`config.mk`:
```
export PLATFORM = asap7
export DESIGN_NAME = keypad_emulator
export DESIGN_NICKNAME = d
export VERILOG_FILES = /design/src/rtl/keypad_pkg.sv /design/src/rtl/key_fifo.sv /design/src/rtl/keypad_emulator.sv
export SDC_FILE = /design/constraint.sdc
export NUM_CORES = 1
export LEC_CHECK = 0
export ABC_AREA = 1
export ABC_CLOCK_PERIOD_IN_PS = 580
export BUFFER_PORTS_ARGS = -buffer_cell BUFx4_ASAP7_75t_R
export CAP_MARGIN = 30
export CELL_PAD_IN_SITES_DETAIL_PLACEMENT = 1
export CELL_PAD_IN_SITES_GLOBAL_PLACEMENT = 1
export CORE_ASPECT_RATIO = 1.25
export CORE_MARGIN = 1.2
export CORE_UTILIZATION = 30
export CORNER = BC
export DETAILED_ROUTE_END_ITERATION = 8
export GPL_TIMING_DRIVEN = 0
export PLACE_DENSITY_LB_ADDON = 0.1
export SLEW_MARGIN = 20
export SYNTH_ARGS = -nofsm -noshare
export SYNTH_HDL_FRONTEND = slang
export SYNTH_HIERARCHICAL = 1
export SYNTH_MINIMUM_KEEP_SIZE = 0
export SYNTH_SLANG_ARGS = --single-unit
export TNS_END_PERCENT = 20
```
`constraint.sdc`:
```
# times in ps, capacitances in fF
create_clock -name clk_M -period 580 [get_ports clk_M]
set_input_delay 116 -clock clk_M [delete_from_list [all_inputs] [get_ports clk_M]]
set_output_delay 116 -clock clk_M [all_outputs]
set_load 5 [all_outputs]
```
`src/rtl/keypad_pkg.sv`:
```
// Shared keypad definitions: scan tick default, emulator state encoding and
// the key-number to row/column index split used by both scanner and emulator.
package keypad_pkg;

  localparam int TICK_MAX_DEFAULT = 50;

  typedef enum logic [1:0] {
    IDLE  = 2'd0,
    PRESS = 2'd1,
    GAP   = 2'd2
  } state_e;

  // Key k sits at row k[3:2], column k[1:0].
  localparam int ROW_IDX_MSB = 3;
  localparam int ROW_IDX_LSB = 2;
  localparam int COL_IDX_MSB = 1;
  localparam int COL_IDX_LSB = 0;

  function automatic logic [1:0] key_row(input logic [3:0] k);
    return k[ROW_IDX_MSB:ROW_IDX_LSB];
  endfunction

  function automatic logic [1:0] key_col(input logic [3:0] k);
    return k[COL_IDX_MSB:COL_IDX_LSB];
  endfunction

endpackage

```
`src/rtl/key_fifo.sv`:
```
// Small first-word-fall-through queue of 4-bit key requests.
module key_fifo #(
  parameter int DEPTH = 4
) (
  input  logic       clk_M,
  input  logic       reset,
  input  logic       push_i,
  input  logic [3:0] data_i,
  input  logic       pop_i,
  output logic [3:0] data_o,
  output logic       full_o,
  output logic       empty_o
);

  localparam int AW = (DEPTH > 1) ? $clog2(DEPTH) : 1;

  logic [3:0]    mem_q [DEPTH];
  logic [AW-1:0] wr_ptr_q;
  logic [AW-1:0] rd_ptr_q;
  logic [AW:0]   count_q;
  logic          push_ok;
  logic          pop_ok;

  assign full_o  = (count_q == (AW+1)'(DEPTH));
  assign empty_o = (count_q == '0);
  assign push_ok = push_i & ~full_o;
  assign pop_ok  = pop_i & ~empty_o;
  assign data_o  = mem_q[rd_ptr_q];

  // Storage carries no reset; the pointers alone define what is valid.
  always_ff @(posedge clk_M) begin
    if (push_ok) mem_q[wr_ptr_q] <= data_i;
  end

  always_ff @(posedge clk_M or posedge reset) begin
    if (reset) begin
      wr_ptr_q <= '0;
      rd_ptr_q <= '0;
      count_q  <= '0;
    end else begin
      if (push_ok) wr_ptr_q <= wr_ptr_q + 1'b1;
      if (pop_ok)  rd_ptr_q <= rd_ptr_q + 1'b1;
      case ({push_ok, pop_ok})
        2'b10:   count_q <= count_q + 1'b1;
        2'b01:   count_q <= count_q - 1'b1;
        default: count_q <= count_q;
      endcase
    end
  end

endmodule

```
`src/rtl/keypad_emulator.sv`:
```
// Emulates key presses on a scanned 4x4 matrix: queued key numbers are held
// pressed for HOLD_TICKS scan ticks, followed by GAP_TICKS of release.
module keypad_emulator
  import keypad_pkg::*;
#(
  parameter int TICK_MAX   = TICK_MAX_DEFAULT,
  parameter int HOLD_TICKS = 40,
  parameter int GAP_TICKS  = 40,
  parameter int FIFO_DEPTH = 4
) (
  input  logic       clk_M,
  input  logic       reset,
  input  logic       key_valid,
  input  logic [3:0] key_code,
  output logic       key_ready,
  input  logic [3:0] col,
  output logic [3:0] row,
  output logic       busy,
  output logic       key_done
);

  localparam int TW = (TICK_MAX > 1) ? $clog2(TICK_MAX) : 1;
  localparam int NW = $clog2(((HOLD_TICKS > GAP_TICKS) ? HOLD_TICKS : GAP_TICKS) + 1);

  logic          fifo_full;
  logic          fifo_empty;
  logic [3:0]    fifo_head;
  logic          pop;
  logic          tick;
  logic [TW-1:0] tick_cnt_q;

  state_e        state_q, state_d;
  logic [3:0]    key_q, key_d;
  logic [NW-1:0] ticks_q, ticks_d;
  logic [3:0]    row_q, row_d;
  logic          done_q, done_d;

  assign key_ready = ~fifo_full;
  assign busy      = (state_q != IDLE) | ~fifo_empty;
  assign row       = row_q;
  assign key_done  = done_q;
  assign tick      = (tick_cnt_q == TW'(TICK_MAX - 1));

  key_fifo #(.DEPTH(FIFO_DEPTH)) u_fifo (
    .clk_M   (clk_M),
    .reset   (reset),
    .push_i  (key_valid & key_ready),
    .data_i  (key_code),
    .pop_i   (pop),
    .data_o  (fifo_head),
    .full_o  (fifo_full),
    .empty_o (fifo_empty)
  );

  always_ff @(posedge clk_M or posedge reset) begin
    if (reset)     tick_cnt_q <= '0;
    else if (tick) tick_cnt_q <= '0;
    else           tick_cnt_q <= tick_cnt_q + 1'b1;
  end

  always_comb begin
    state_d = state_q;
    key_d   = key_q;
    ticks_d = ticks_q;
    done_d  = 1'b0;
    pop     = 1'b0;
    case (state_q)
      IDLE: begin
        if (!fifo_empty) begin
          pop     = 1'b1;
          key_d   = fifo_head;
          ticks_d = '0;
          state_d = PRESS;
        end
      end
      PRESS: begin
        if (tick) begin
          if (ticks_q == NW'(HOLD_TICKS - 1)) begin
            ticks_d = '0;
            state_d = GAP;
          end else begin
            ticks_d = ticks_q + 1'b1;
          end
        end
      end
      GAP: begin
        if (tick) begin
          if (ticks_q == NW'(GAP_TICKS - 1)) begin
            ticks_d = '0;
            done_d  = 1'b1;
            state_d = IDLE;
          end else begin
            ticks_d = ticks_q + 1'b1;
          end
        end
      end
      default: state_d = IDLE;
    endcase

    // Row is derived from the upcoming state so it is released on the very
    // edge that leaves PRESS and still tracks col with one cycle of latency.
    row_d = 4'b1111;
    if (state_d == PRESS && !col[key_col(key_d)]) row_d[key_row(key_d)] = 1'b0;
  end

  always_ff @(posedge clk_M or posedge reset) begin
    if (reset) begin
      state_q <= IDLE;
      key_q   <= '0;
      ticks_q <= '0;
      row_q   <= 4'b1111;
      done_q  <= 1'b0;
    end else begin
      state_q <= state_d;
      key_q   <= key_d;
      ticks_q <= ticks_d;
      row_q   <= row_d;
      done_q  <= done_d;
    end
  end

endmodule

```
==> flow_summary.ini <==
[power]
internal_power_w = 0.0002358
pwr-share-clk_pct = 18.9
swShare_pct = 38.01
leakage_nw = 23.81
peakVddDrop_uv = 1675
switching_power_w = 0.0001446
p_seq_share_pct = 43.9
power.density_nw_per_um2 = 8802
comb_power_share_pct = 37.2

[route]
drc = 0
vias_per_cell = 5.294
routed_wl_um = 615
ant_nets = 0
vias = 2197
avgRoutedWirePerCell_um = 1.482
firstDrtPassIters = 3
drtIter0Drc = 24

[timing]
drv_slew = 0
fmax_mhz = 3221
final.min_clock_period_ps = 310.5
rsz0062_at_grt = no
tns_ps = 0
skew_ps = 2.772
slew_headroom_pct = 49.40
setup_violations = 0
worstMarginPinSlew_ps = 161.9
setup_ws_ps = 269.5
final-hold-violation-count = 0
fin_crit_sh_pct = 53.53

[synthesis]
ys_warn_count = 33
ys_seq_area_share_pct = 43.58
synth_top_cell_area_share_pct = 30.90
synth_cells = 272
netlist_area_um2 = 36.80
synthFlopType = DFFASRHQNx1
yosysTopAreaCell = DFFASRHQNx1
synth_cell_types = 28
ys_async_sr_fraction_pct = 65.22
yosys-top-cells-area = DFFASRHQNx1 (31%), DFFHQNx1 (13%), OAI21x1 (7.6%), NAND2x1 (7.4%), AO21x1 (5.9%)
synth-seq-cells = 46
syn_avg_cell_area_um2 = 0.1353

[global_routing]
grt_pass1_vias = 2261
grt_overflow_total = 0
grt_pass1_wl_um = 1040
grt_start_max_net_pins = 24
grtUsageTotal_pct = 4.495

[placed_design]
io_buffer_count = 17
post-place-ws_ps = 318.5
dpl.hpwl_um = 473.6
routabilityCongestion = 0.5403
placed_area_um2 = 42.38

[die]
core_um2 = 119.4
die_w_um = 12.31
rows = 45
io_pins = 18
die_area_um2 = 181.9
die_h_um = 14.78
start_util_pct = 30.82

[cells_and_area]
layout-drive-gt1-share_pct = 20.31
antenna_cells = 0
syn_to_final_growth_pct = 17.43
stdcell_area_um2 = 43.22
final_nets = 335

[run]
maxCapViolations = 0

[clocking]
clock-root-buffer = BUFx4
cts_made_buffers = 5
clkLatencyLatePin_ps = 44
postCtsSetupBuffers = 0
clkSinkCount = 46
cts.htree.levels = 2
clockBufferDepth = 2
hold_buffers = 0
clk_pin_slew_ps = 20
cts_resized = 0
cts_tree = built

[setup_path]
worstPathMaxFanout = 6
critPathKind = flop to primary output
start_kind = flop
r2r_setup_slack_ps = 340
crit_arrival_ps = 194
required_ps = 464
crit_path_end_kind = primary output

[status]
outcome = complete, no violations

[worst_hold_path]
holdCritPathClass = flop to flop
[cells in the mapped netlist, drive strengths merged, types with 4 or more instances]
master     number
AOI21           9
OA21            8
NAND2          35
NOR2           24
AO21           25
OAI21          24
DFFHQN         16
BUF             7
DFFASRHQN      30
AND2            9
AND3            4
NAND3           8
XOR2            7
INV            52
[routing by layer]
| metal | routed length (um) | part of all wire (%) | up-vias | GRT usage (%) |
|---|---|---|---|---|
| M3 | 336 | 55 | 37 | 10.06 |
| M1 | - | - | 921 | - |
| M2 | 244 | 40 | 1223 | 8.885 |
| M4 | 17 | 2.8 | 16 | 1.209 |
| M7 | 0 | 0 | - | 0 |
| M6 | 0 | 0 | 0 | 0 |
| M5 | 17 | 2.8 | 0 | 1.459 |
[per-stage QoR]
stage	hold slack [ps]	instances	power, W	util (%)
floorplan	38.53	300	0.0002972	-
global placement	40.39	407	0.0003126	35.49
detailed placement	41.00	407	0.0003132	35.49
CTS	39.16	415	0.0003849	36.19
global route	40.77	415	0.0003971	36.19
finish	39.00	415	0.0003804	36.19
[worst paths after layout]
kind | start | endpoint | cells after the start
max | u_fifo/count_q[0] | busy | 5
min | tick_cnt_q[0] | tick_cnt_q[0] | 0
max reg2reg | u_fifo/rd_ptr_q[1] | row[2] | 10
min reg2reg | tick_cnt_q[0] | tick_cnt_q[0] | 0
max in group asynchronous | reset | row[2] | 2
min in group asynchronous | reset | u_fifo/count_q[2] | 2
[cells by family after synthesis]
logic type | count (synthesis) | synth area share (%)
xor gates and xnor gates | 9 | 3.922
DFF | 46 | 43.58
and+or+nand+nor | 89 | 24.60
other | 2 | 0.2377
buffers and inverters | 59 | 8.637
AOI/OAI and AO/OA | 67 | 19.02
[sequential cells by signal (all words and copies together) (netlist names)]
signal,count
key_done,1
key_q,4
row,4
state_q,2
tick_cnt_q,6
ticks_q,6
u_fifo/count_q,3
u_fifo/mem_q,16
u_fifo/rd_ptr_q,2
u_fifo/wr_ptr_q,2
[worst max-delay path: stages, from the launching register on]
cell	delay, ps
DFFASRHQNx1	61
NAND2x2	23
NOR2x1	10
BUFx3	21
NAND2x1	12
BUFx4	22
[cell type report]
cell class | instances | area (um2)
multi-input combinational | 165 | 17.50
clock inverter | 2 | 0.1458
timing repair buffer | 17 | 1.735
tie | 30 | 1.312
buffer | 7 | 0.8165
tap | 90 | 2.624
sequential | 46 | 16.04
inverter | 52 | 2.362
fill | 715 | 76.20
clock buffer | 6 | 0.6853
[layout by cell type (no fill, tap or decap), drive strengths merged, types with 2 or more instances in the layout]
master and n:
NOR2 24, NAND3 8, TIEHI 30, DFFASRHQN 30, DFFHQN 16, AOI21 9
INV 54, NOR3 3, NAND2 35, OR3 3, AND2 9, OA21 8
AND3 4, XOR2 7, AO21 25, OR4 2, XNOR2 2, BUF 30
OAI21 24
[power by group through the flow]
stage | registers [W] | clock network [W] | logic [W]
2_1_floorplan | 0.000169 | 0 | 0.000129
3_3_place_gp | 0.000171 | 0 | 0.000141
3_5_place_dp | 0.000171 | 0 | 0.000142
4_1_cts | 0.000167 | 0.0000747 | 0.000143
5_1_grt | 0.000169 | 0.0000776 | 0.000150
6_report | 0.000167 | 0.0000717 | 0.000142
Power figures use the tool's default switching activity.
